`src/rtl/regfile_host_port.sv`:
```
// Host-side command front end for the 16-entry register file: buffers read/write
// commands in an in-order FIFO, executes them against the file and returns one response each.
module regfile_host_port #(
    parameter int unsigned DEPTH    = 4,
    parameter int unsigned NUM_REGS = 16,
    parameter int unsigned AW       = 5,
    parameter int unsigned DW       = 32
) (
    input  logic                     clk,
    input  logic                     reset,
    input  logic                     cmd_valid,
    output logic                     cmd_ready,
    input  logic                     cmd_write,
    input  logic [AW-1:0]            cmd_addr,
    input  logic [DW-1:0]            cmd_wdata,
    output logic                     rsp_valid,
    input  logic                     rsp_ready,
    output logic [DW-1:0]            rsp_data,
    output logic                     rsp_write,
    output logic                     rsp_err,
    output logic                     rf_write,
    output logic [AW-1:0]            rf_wrAddr,
    output logic [DW-1:0]            rf_wrData,
    output logic [AW-1:0]            rf_rdAddr,
    input  logic [DW-1:0]            rf_rdData,
    output logic [$clog2(DEPTH):0]   fifo_count,
    output logic [7:0]               err_count
);

    localparam int unsigned PW = $clog2(DEPTH);
    localparam int unsigned CW = PW + 1;
    localparam logic [CW-1:0] FULL_COUNT = CW'(DEPTH);
    // One extra bit so NUM_REGS == 2**AW still compares correctly.
    localparam logic [AW:0] REG_LIMIT = (AW + 1)'(NUM_REGS);

    logic          fifoWrite [DEPTH];
    logic [AW-1:0] fifoAddr  [DEPTH];
    logic [DW-1:0] fifoData  [DEPTH];

    logic [PW-1:0] wrPtr;
    logic [PW-1:0] rdPtr;
    logic [CW-1:0] count;

    logic          push;
    logic          exec;
    logic          headWrite;
    logic [AW-1:0] headAddr;
    logic [DW-1:0] headData;
    logic          headErr;

    assign cmd_ready = (count != FULL_COUNT);
    assign push      = cmd_valid && cmd_ready;

    assign headWrite = fifoWrite[rdPtr];
    assign headAddr  = fifoAddr[rdPtr];
    assign headData  = fifoData[rdPtr];
    assign headErr   = ({1'b0, headAddr} >= REG_LIMIT);

    // The head may execute only when the response slot is free or being drained this cycle.
    assign exec = (count != '0) && (!rsp_valid || rsp_ready);

    assign rf_rdAddr  = headAddr;
    assign rf_wrAddr  = headAddr;
    assign rf_wrData  = headData;
    assign rf_write   = exec && headWrite && !headErr;
    assign fifo_count = count;

    always_ff @(posedge clk) begin
        if (push) begin
            fifoWrite[wrPtr] <= cmd_write;
            fifoAddr[wrPtr]  <= cmd_addr;
            fifoData[wrPtr]  <= cmd_wdata;
        end
    end

    always_ff @(posedge clk) begin
        if (reset) begin
            wrPtr <= '0;
            rdPtr <= '0;
            count <= '0;
        end else begin
            if (push) begin
                wrPtr <= wrPtr + 1'b1;
            end
            if (exec) begin
                rdPtr <= rdPtr + 1'b1;
            end
            if (push && !exec) begin
                count <= count + 1'b1;
            end else if (!push && exec) begin
                count <= count - 1'b1;
            end
        end
    end

    always_ff @(posedge clk) begin
        if (reset) begin
            rsp_valid <= 1'b0;
            rsp_data  <= '0;
            rsp_write <= 1'b0;
            rsp_err   <= 1'b0;
        end else if (exec) begin
            rsp_valid <= 1'b1;
            rsp_write <= headWrite;
            rsp_err   <= headErr;
            rsp_data  <= (!headWrite && !headErr) ? rf_rdData : '0;
        end else if (rsp_ready) begin
            rsp_valid <= 1'b0;
        end
    end

    always_ff @(posedge clk) begin
        if (reset) begin
            err_count <= '0;
        end else if (exec && headErr && (err_count != '1)) begin
            err_count <= err_count + 1'b1;
        end
    end

endmodule
```
`config.mk`:
```
export PLATFORM = ihp-sg13g2
export DESIGN_NAME = regfile_host_port
export DESIGN_NICKNAME = d
export VERILOG_FILES = /design/src/rtl/regfile_host_port.sv
export SDC_FILE = /design/constraint.sdc
export NUM_CORES = 1
export LEC_CHECK = 0
export BUFFER_PORTS_ARGS = -buffer_cell sg13g2_buf_2
export CAP_MARGIN = 20
export CORE_MARGIN = 20
export CORE_UTILIZATION = 36
export CTS_CLUSTER_SIZE = 6
export DETAILED_ROUTE_END_ITERATION = 10
export GPL_ROUTABILITY_DRIVEN = 1
export MAX_ROUTING_LAYER = Metal4
export PLACE_DENSITY = 0.58
export SLEW_MARGIN = 20
export SYNTH_ARGS = -nofsm -noshare
export SYNTH_HDL_FRONTEND = slang
export SYNTH_SLANG_ARGS = --single-unit
```
`constraint.sdc`:
```
create_clock -name clk -period 1.45 [get_ports clk]
set_input_delay 0.29 -clock clk [delete_from_list [all_inputs] [get_ports clk]]
set_output_delay 0.29 -clock clk [all_outputs]
set_load 0.02 [all_outputs]
```
==> results of run 1 <==
==> metal layers <==
| metal | GRT usage | vias to the layer above |
|---|---|---|
| Metal1 | - | 3020 |
| Metal4 | 0 | 0 |
| Metal2 | 0.136 | 2376 |
| Metal5 | - | - |
| Metal3 | 0.109 | 10 |
==> metrics by stage <==
step | utilization | setup TNS [ns] | power (mW) | setup slack [ns]
2_1_floorplan | - | 0 | 12.5 | 0.135
3_3_place_gp | 0.435 | 0 | 13.7 | 0.0488
3_5_place_dp | 0.435 | 0 | 13.7 | 0.0230
4_1_cts | 0.484 | 0 | 20.2 | 0.00420
5_1_grt | 0.487 | -0.0878 | 20.9 | -0.0327
6_report | 0.487 | 0 | 20.2 | 0.0535
==> worst max-delay path, delay by kind of cell (launching register included) <==
kind,cells,cell delay [ns]
muxes,1,0.26
DFF,1,0.20
and+or+nand+nor,2,0.18
buffers and inverters,2,0.17
==> cells in the mapped netlist, types with 6 or more instances <==
cell        n
a22oi_1    32
buf_4       7
buf_1      17
mux4_1     38
buf_8      11
xnor2_1     9
buf_2      12
inv_1       6
a21oi_1     8
mux2_1    152
dfrbpq_1  204
nor2_1     47
nand2_1     9
==> layout make-up <==
class | instances | area, µm² | area share
flip-flops and latches | 204 | 10000 | 0.465
multi-input cells | 333 | 5580 | 0.260
repair buffers | 229 | 2360 | 0.110
clock buffers | 49 | 2030 | 0.0944
tie cells | 204 | 1480 | 0.0689
inverters | 6 | 32.7 | 0.00152
==> logic make-up after synthesis <==
logic type	count (synthesis)
xor gates and xnor gates	10
buffers and inverters	55
AOI/OAI and AO/OA	44
and+or+nand+nor	89
muxes	190
DFF	204
other	1
==> where the power goes <==
part / switching (mW) / internal [mW] / total, mW
Clock: 1.90 / 4.44 / 6.34
Combinational: 1.80 / 2.30 / 4.10
Sequential: 0.434 / 9.27 / 9.71
==> state kept, by name, summed over array words and instances (netlist names), named ones only <==
signal      flops
rsp_write       1
err_count       8
rsp_valid       1
rsp_data       32
fifoData      128
fifo_count      3
rsp_err         1
fifoAddr       20
fifoWrite       4
rdPtr           2
wrPtr           2
==> final timing paths <==
path	cells past startpoint	from	slack [ns]	endpoint
setup / recovery	5	flop	0.05	rf_write
hold / removal	3	rf_rdData[12]	0.18	rsp_data[12]
setup reg to reg	8	flop	0.11	err_count[3]
hold reg to reg	2	rsp_write	0.30	rsp_write
==> timing repair <==
| item | 4_1_cts | 5_1_grt |
|---|---|---|
| setup buffers | 2 | 0 |
| cloned | 0 | 0 |
| setup endpoints to repair | 41 | 32 |
| pin swaps | 0 | 1 |
| gates resized for setup | 17 | 14 |
==> key figures, run 1 <==
CTS
  • CTS Buf Count: 43
  • Clk root buf: buf_8
  • CTS tree: built
  • H-tree Lvls: 3
  • Clk buf depth: 3
  • Worst-Skew Late Latency: 0.30 ns
  • Reg clk slew, reported paths: 0.02 ns
  • Clock sinks: 204
  • CTS Hold Buffers Added: 0

Detailed routing
  • Routed wire length: 29,300 µm
  • DRC viols: 0
  • Metal2 Routed Length: 14,900 µm
  • Highest layer used for signal routing: Metal4
  • First-pass DRT Iterations: 4
  • Vias per cell: 5.27
  • DRT iter0 DRCs: 173
  • Via count: 5,406
  • Routed len/inst: 28.5 µm
  • Metal4 WL: 23 µm
  • Post-route ant nets: 0
  • Routed wl Metal3: 14,400 µm

Synthesis
  • Biggest area consumer among synthesized cells: dfrbpq_1
  • Flops & latches, synth: 204
  • Register area share after synthesis: 0.613
  • Mux contribution to synthesized area: 0.258
  • Yosys top cell area share: 0.613
  • Fraction of the mapped netlist area in simple logic gates: 0.0470
  • Synth Cell Area: 0.0163 mm²
  • Main flop type after synthesis: dfrbpq_1
  • Netlist cell types: 33
  • Compound-cell area share of the yosys netlist: 0.0285
  • XOR/XNOR Fraction of Synth Area: 0.00891
  • Cells after Synth: 593
  • Syn avg cell area: 27.5 µm²
  • Yosys Warn Count: 1
  • Synth area leaders: dfrbpq_1 61%, mux2_1 17%, mux4_1 8.9%
  • Largest family of logic cells by synthesized area: multiplexers

Placement
  • Port bufs: 163
  • Placed cell count: 974
  • GPL Wtd Cong: 0.729
  • DP Area: 0.0192 mm²
  • Dpl hpwl: 22,000 µm

Cells and area
  • Final-stage net count: 1,095
  • Share of cells above drive strength 1: 0.260
  • Commonest non-fill, non-tap cell in the layout: tiehi
  • Synth-to-Final Area Change: 31.8%
  • Most frequent cells in the layout: 204 x tiehi, 202 x dfrbpq_1, 179 x buf_2
  • # diodes: 0
  • Fin area: 0.0215 mm²
  • Non-Filler Instances: 1,025
  • Layout fillers: 2,397

Global route
  • Initial antenna violation count: 0
  • Tot GR Track Use: 0.0840
  • Vias in the first global route: 6,216
  • Largest net degree at the start of global routing: 9
  • Total grt overflow: 0
  • Global-route wire length before repair: 44,900 µm

STA
  • Clk_skew: 0.00600 ns
  • Slew @ Worst Pin: 0.247 ns
  • Max-slew headroom: 0.902
  • Final hold vios: 0
  • Max-fanout violation count: 0
  • Unrepaired setup endpoints after global routing: yes
  • Slew Limit Fails: 0
  • Max Clk Rate: 716 MHz
  • Final setup fails: 0
  • Worst hold margin: 0.176 ns
  • Crit path time final: 1.40 ns
  • Final period utilization: 0.963

Die
  • Placement Rows: 55
  • Core area: 0.0441 mm²
  • Total Die Area: 0.0639 mm²
  • DIE WIDTH: 253 µm
  • IO Count: 164
  • Die Ht: 253 µm
  • N_taps: 0
  • Initial core utilization: 0.370

Critical path
  • CP arrival: 1.11 ns
  • Crit path max fanout: 4
  • Cell repeated most along the worst path: buf_8
  • Setup crit end kind: primary output
  • Critical-path top delay cell: mux4_1
  • Setup CP Type: reg -> out
  • Largest stage delay, worst path: 0.26 ns
  • CP startpoint kind: flop
  • Worst path cell trace: buf_8 > mux4_1 > nor2_1 > and2_1 > buf_8
  • Worst EP required: 1.16 ns

Status
  • Status: finished clean

Power and ir drop
  • Maximum vdd ir drop: 10.4 mV
  • Lkg Pwr: 1580 nW
  • PwrDens: 938 mW/mm²

Run
  • Max cap viols: 0

Worst hold path
  • HP Class: in -> reg
Note: power is estimated with default switching activity, not from simulation.
==> inputs of run 2 (changes only) <==
==> constraint.sdc (replaced) <==
create_clock -name clk -period 1.45 [get_ports clk]
set_input_delay 0.3625 -clock clk [delete_from_list [all_inputs] [get_ports clk]]
set_output_delay 0.3625 -clock clk [all_outputs]
set_load 0.02 [all_outputs]
==> key figures, run 2 (synthesis gave the netlist of run 1 again) <==
Die
  • IO Count: 164
  • DIE WIDTH: 253 µm
  • Core area: 0.0441 mm²
  • Initial core utilization: 0.370
  • Total Die Area: 0.0639 mm²
  • N_taps: 0
  • Placement Rows: 55
  • Die Ht: 253 µm

Cells and area
  • Most frequent cells in the layout: 204 x tiehi, 202 x dfrbpq_1, 169 x buf_2
  • Final-stage net count: 1,114
  • # diodes: 0
  • Regs by FF count: fifoData x128, rsp_data x32, fifoAddr x20
  • Max reg flops: 128
  • Share of cells above drive strength 1: 0.261
  • Commonest non-fill, non-tap cell in the layout: tiehi
  • Fin area: 0.0219 mm²
  • Synth-to-Final Area Change: 34.1%
  • Most flops, register: fifoData
  • Layout fillers: 2,405
  • Non-Filler Instances: 1,044
  • Layout Utilization: 0.495

Detailed routing
  • Post-route ant nets: 0
  • Vias per cell: 5.27
  • Routed wire length: 29,900 µm
  • Via count: 5,501
  • Routed len/inst: 28.6 µm
  • DRC viols: 0
  • First-pass DRT Iterations: 4
  • DRT iter0 DRCs: 152

Power and ir drop
  • Maximum vdd ir drop: 8.76 mV
  • Sw Share: 0.206
  • Lkg Pwr: 1570 nW
  • Internal: 16.3 mW
  • Clk pwr share: 0.308
  • PwrDens: 941 mW/mm²
  • P_sw: 4.24 mW
  • Gate power share: 0.219
  • Flop pwr share: 0.473

STA
  • Slew @ Worst Pin: 0.330 ns
  • Slew Limit Fails: 0
  • Clk_skew: 0.00471 ns
  • Final hold vios: 0
  • Max-slew headroom: 0.868
  • Max-fanout violation count: 0
  • Final period utilization: 1.04
  • Crit path time final: 1.50 ns
  • Worst hold margin: 0.251 ns
  • Max Clk Rate: 665 MHz
  • Unrepaired setup endpoints after global routing: yes
  • Final setup fails: 30
  • Setup ws final: -0.0545 ns

Critical path
  • Reg2reg path depth: 10
  • Worst path cell trace: buf_16 > buf_16 > buf_1 > mux4_1 > buf_2
  • Worst EP required: 1.09 ns
  • Crit path max fanout: 8
  • CP endpoint: rf_wrData[28]
  • Critical-path top delay cell: dfrbpq_2
  • Critical R2R Capture: err_count[3]
  • CP arrival: 1.14 ns
  • Setup crit end kind: primary output
  • CP startpoint kind: flop
  • Setup CP Type: reg -> out
  • Reg2reg setup slack: -0.01 ns
  • Cell repeated most along the worst path: buf_16
  • Largest stage delay, worst path: 0.24 ns

Placement
  • Dpl hpwl: 22,100 µm
  • DP Area: 0.0193 mm²
  • GPL Wtd Cong: 0.733
  • Placed cell count: 979
  • Port bufs: 163

CTS
  • Clock sinks: 204
  • Clk buf depth: 3
  • Worst-Skew Late Latency: 0.30 ns
  • H-tree Lvls: 3
  • CTS Hold Buffers Added: 0
  • CTS tree: built
  • Reg clk slew, reported paths: 0.02 ns
  • Clk root buf: buf_8
  • CTS Buf Count: 43

Run
  • Max cap viols: 0

Global route
  • Initial antenna violation count: 0
  • Largest net degree at the start of global routing: 9
  • Vias in the first global route: 6,274
  • Global-route wire length before repair: 45,200 µm
  • Tot GR Track Use: 0.0851
  • Total grt overflow: 0

Status
  • Failing checks: negative setup slack
  • Status: finished, violations left

Worst hold path
  • Hold Path Depth: 3
  • HP Class: in -> reg
run 2: cell count changes in the layout (fill, tap and decap cells not counted), sizes merged:
cell,previous run,this run
buf,278,297
run 2: worst min-delay path by stage:
stage               startpoint         endpoint  slack, ns
6_report         rf_rdData[16]     rsp_data[16]       0.25
5_1_grt          rf_rdData[15]     rsp_data[15]       0.22
4_1_cts          rf_rdData[16]     rsp_data[16]       0.22
3_5_place_dp           rsp_err          rsp_err       0.29
3_3_place_gp           rsp_err          rsp_err       0.29
2_1_floorplan  fifoData[0][11]  fifoData[0][11]       0.30
run 2: worst max-delay path, delay by kind of cell (launching register included):
kind	cells	cell delay (ns)
buf+inv	4	0.38
flops	1	0.24
mux	1	0.23
run 2: cell type report:
cell class / count / area, µm² / share of cell area
inverters: 6 / 32.7 / 0.00149
repair buffers: 248 / 2710 / 0.124
clock buffers: 49 / 2030 / 0.0927
tie cells: 204 / 1480 / 0.0678
multi-input cells: 333 / 5600 / 0.256
flip-flops and latches: 204 / 10000 / 0.457
run 2: power groups by stage:
stage	combinational (mW)	clock [mW]	sequential, mW
3_5_place_dp	3.97	0	9.80
4_1_cts	4.44	6.42	9.75
2_1_floorplan	2.78	0	9.72
6_report	4.50	6.34	9.73
5_1_grt	4.84	6.65	9.85
3_3_place_gp	3.97	0	9.79
run 2: per-layer routing:
layer	part of all wire	GRT usage	routed length [µm]	vias up
Metal1	-	-	-	3051
Metal2	0.51	0.137	15100	2446
Metal3	0.49	0.111	14800	4
Metal4	0.00043	0	13	0
Metal5	0	-	0	-
run 2: repair_timing:
action | in CTS | in global routing
pin swaps | 2 | 2
resized for setup | 24 | 8
setup endpoints to repair | 43 | 73
setup buffers | 8 | 10
run 2: metrics by stage:
| stage | setup TNS (ns) | worst slack [ns] | power (mW) |
|---|---|---|---|
| final | -0.708 | -0.0545 | 20.6 |
| after global routing | -4.84 | -0.144 | 21.3 |
| after CTS | -2.28 | -0.101 | 20.6 |
| after detailed placement | 0 | 0.0206 | 13.8 |
| after global placement | 0 | 0.0267 | 13.8 |
| after floorplan | 0 | 0.0629 | 12.5 |
==> inputs of run 3 (changes only) <==
Settings changed: BUFFER_PORTS_ARGS -buffer_cell sg13g2_buf_2 to unset, DONT_BUFFER_PORTS set to 1, PLACE_DENSITY 0.58 to 0.54.
==> key figures, run 3 (synthesis gave the netlist of run 1 again) <==
Power and ir drop
  • Total power: 19.8 mW
  • Lkg Pwr: 1660 nW
  • Maximum vdd ir drop: 11.7 mV
  • PwrDens: 981 mW/mm²

Critical path
  • Critical-path top delay cell: mux4_1
  • Largest stage delay, worst path: 0.30 ns
  • Reg2reg path depth: 8
  • Reg2reg setup slack: 0.03 ns
  • Worst path cell trace: buf_8 > buf_16 > mux4_1
  • Crit path max fanout: 8
  • Worst EP required: 1.09 ns
  • Setup crit end kind: primary output
  • CP startpoint kind: flop
  • Critical R2R Capture: rsp_data[13]
  • Setup CP Type: reg -> out
  • CP arrival: 1.06 ns

Detailed routing
  • Vias per cell: 5.78
  • First-pass DRT Iterations: 4
  • Routed wl Metal3: 14,100 µm
  • Highest layer used for signal routing: Metal4
  • Routed len/inst: 33.6 µm
  • Via count: 5,018
  • Routed wire length: 29,200 µm
  • DRC viols: 0
  • Metal4 WL: 47 µm
  • Metal2 Routed Length: 15,100 µm
  • DRT iter0 DRCs: 165
  • Post-route ant nets: 0

Die
  • IO Count: 164
  • N_taps: 0
  • Die Ht: 253 µm
  • DIE WIDTH: 253 µm
  • Placement Rows: 55
  • Core area: 0.0441 mm²
  • Total Die Area: 0.0639 mm²
  • Initial core utilization: 0.370

Cells and area
  • Storage cell area: 0.0100 mm²
  • Most frequent cells in the layout: 204 x tiehi, 202 x dfrbpq_1, 152 x mux2_1
  • Layout fillers: 2,412
  • # diodes: 0
  • Commonest non-fill, non-tap cell in the layout: tiehi
  • Share of cells above drive strength 1: 0.120
  • Synth-to-Final Area Change: 23.5%
  • Regs by FF count: fifoData x128, rsp_data x32, fifoAddr x20
  • Max reg flops: 128
  • Non-Filler Instances: 868
  • Area used by multi-input combinational logic: 0.00559 mm²
  • Final-stage net count: 938
  • Most flops, register: fifoData

Placement
  • GPL Wtd Cong: 0.734
  • Dpl hpwl: 21,900 µm
  • Placed cell count: 808
  • Port bufs: 0
  • Place WS: 0.0648 ns

STA
  • Crit path time final: 1.42 ns
  • Max-slew headroom: 0.902
  • Final hold vios: 0
  • Clk_skew: 0.00818 ns
  • Slew Limit Fails: 0
  • Slew @ Worst Pin: 0.246 ns
  • Setup ws final: 0.0263 ns
  • Final setup fails: 0
  • Final period utilization: 0.982
  • Max-fanout violation count: 0
  • Max Clk Rate: 702 MHz
  • Unrepaired setup endpoints after global routing: yes

CTS
  • Clk root buf: buf_8
  • Clk buf depth: 3
  • Clock sinks: 204
  • Worst-Skew Late Latency: 0.30 ns
  • CTS Buf Count: 43
  • H-tree Lvls: 3
  • CTS tree: built
  • Reg clk slew, reported paths: 0.02 ns
  • CTS Hold Buffers Added: 0

Global route
  • Vias in the first global route: 5,714
  • Global-route wire length before repair: 44,300 µm
  • Initial antenna violation count: 0
  • Tot GR Track Use: 0.0835
  • Total grt overflow: 0
  • Largest net degree at the start of global routing: 52

Worst hold path
  • HP Class: in -> reg
  • Hold Path End: rsp_err
  • Hold wc startpoint: reset
  • Hold Path Depth: 1

Run
  • Max cap viols: 0

Status
  • Status: finished clean
## run 3: critical path, delay by kind of cell, from the launching register on
kind                   cells  cell delay (ns)
DFF                        1             0.25
buffers and inverters      2             0.21
muxes                      1             0.30
## run 3: area by class of cell
class / instances / area share
clock buffers: 49 / 0.101
inverters: 6 / 0.00162
multi-input cells: 333 / 0.278
flip-flops and latches: 204 / 0.496
tie cells: 204 / 0.0735
repair buffers: 72 / 0.0502
## run 3: how the worst max path moves through the flow
stage                            to  slack [ns]  depth (start not counted)  startpoint
global placement     fifoData[3][3]        0.09                          6   cmd_valid
global route           rsp_data[13]       -0.08                          8        flop
CTS                        rf_write       -0.03                          3        flop
finish                rf_wrData[17]        0.03                          3        flop
floorplan              rf_wrAddr[0]        0.06                          4        flop
detailed placement  fifoData[0][18]        0.06                          7   cmd_valid
## run 3: metrics by stage
step / hold WS (ns) / setup TNS (ns) / instance area [µm²] / utilization
2_1_floorplan: 0.299 / 0 / 17800 / -
3_3_place_gp: 0.308 / 0 / 17700 / 0.401
3_5_place_dp: 0.309 / 0 / 17700 / 0.401
4_1_cts: 0.110 / -0.355 / 20000 / 0.454
5_1_grt: 0.103 / -1.69 / 20100 / 0.457
6_report: 0.122 / 0 / 20100 / 0.457
## run 3: metal layers
| metal | up-vias | track usage |
|---|---|---|
| Metal4 | 0 | 0.0000676 |
| Metal2 | 2298 | 0.140 |
| Metal3 | 19 | 0.104 |
| Metal5 | - | - |
| Metal1 | 2701 | - |
## run 3: power breakdown
part / total (mW) / internal [mW] / switching (mW)
registers: 9.88 / 9.28 / 0.605
clock network: 6.33 / 4.44 / 1.89
logic: 3.55 / 2.02 / 1.53
total: 19.8 / 15.7 / 4.03
## run 3: what timing repair did
item,in CTS,in global routing
resized for setup,26,10
pin swaps,1,3
setup buffers,4,7
setup endpoints to repair,42,59
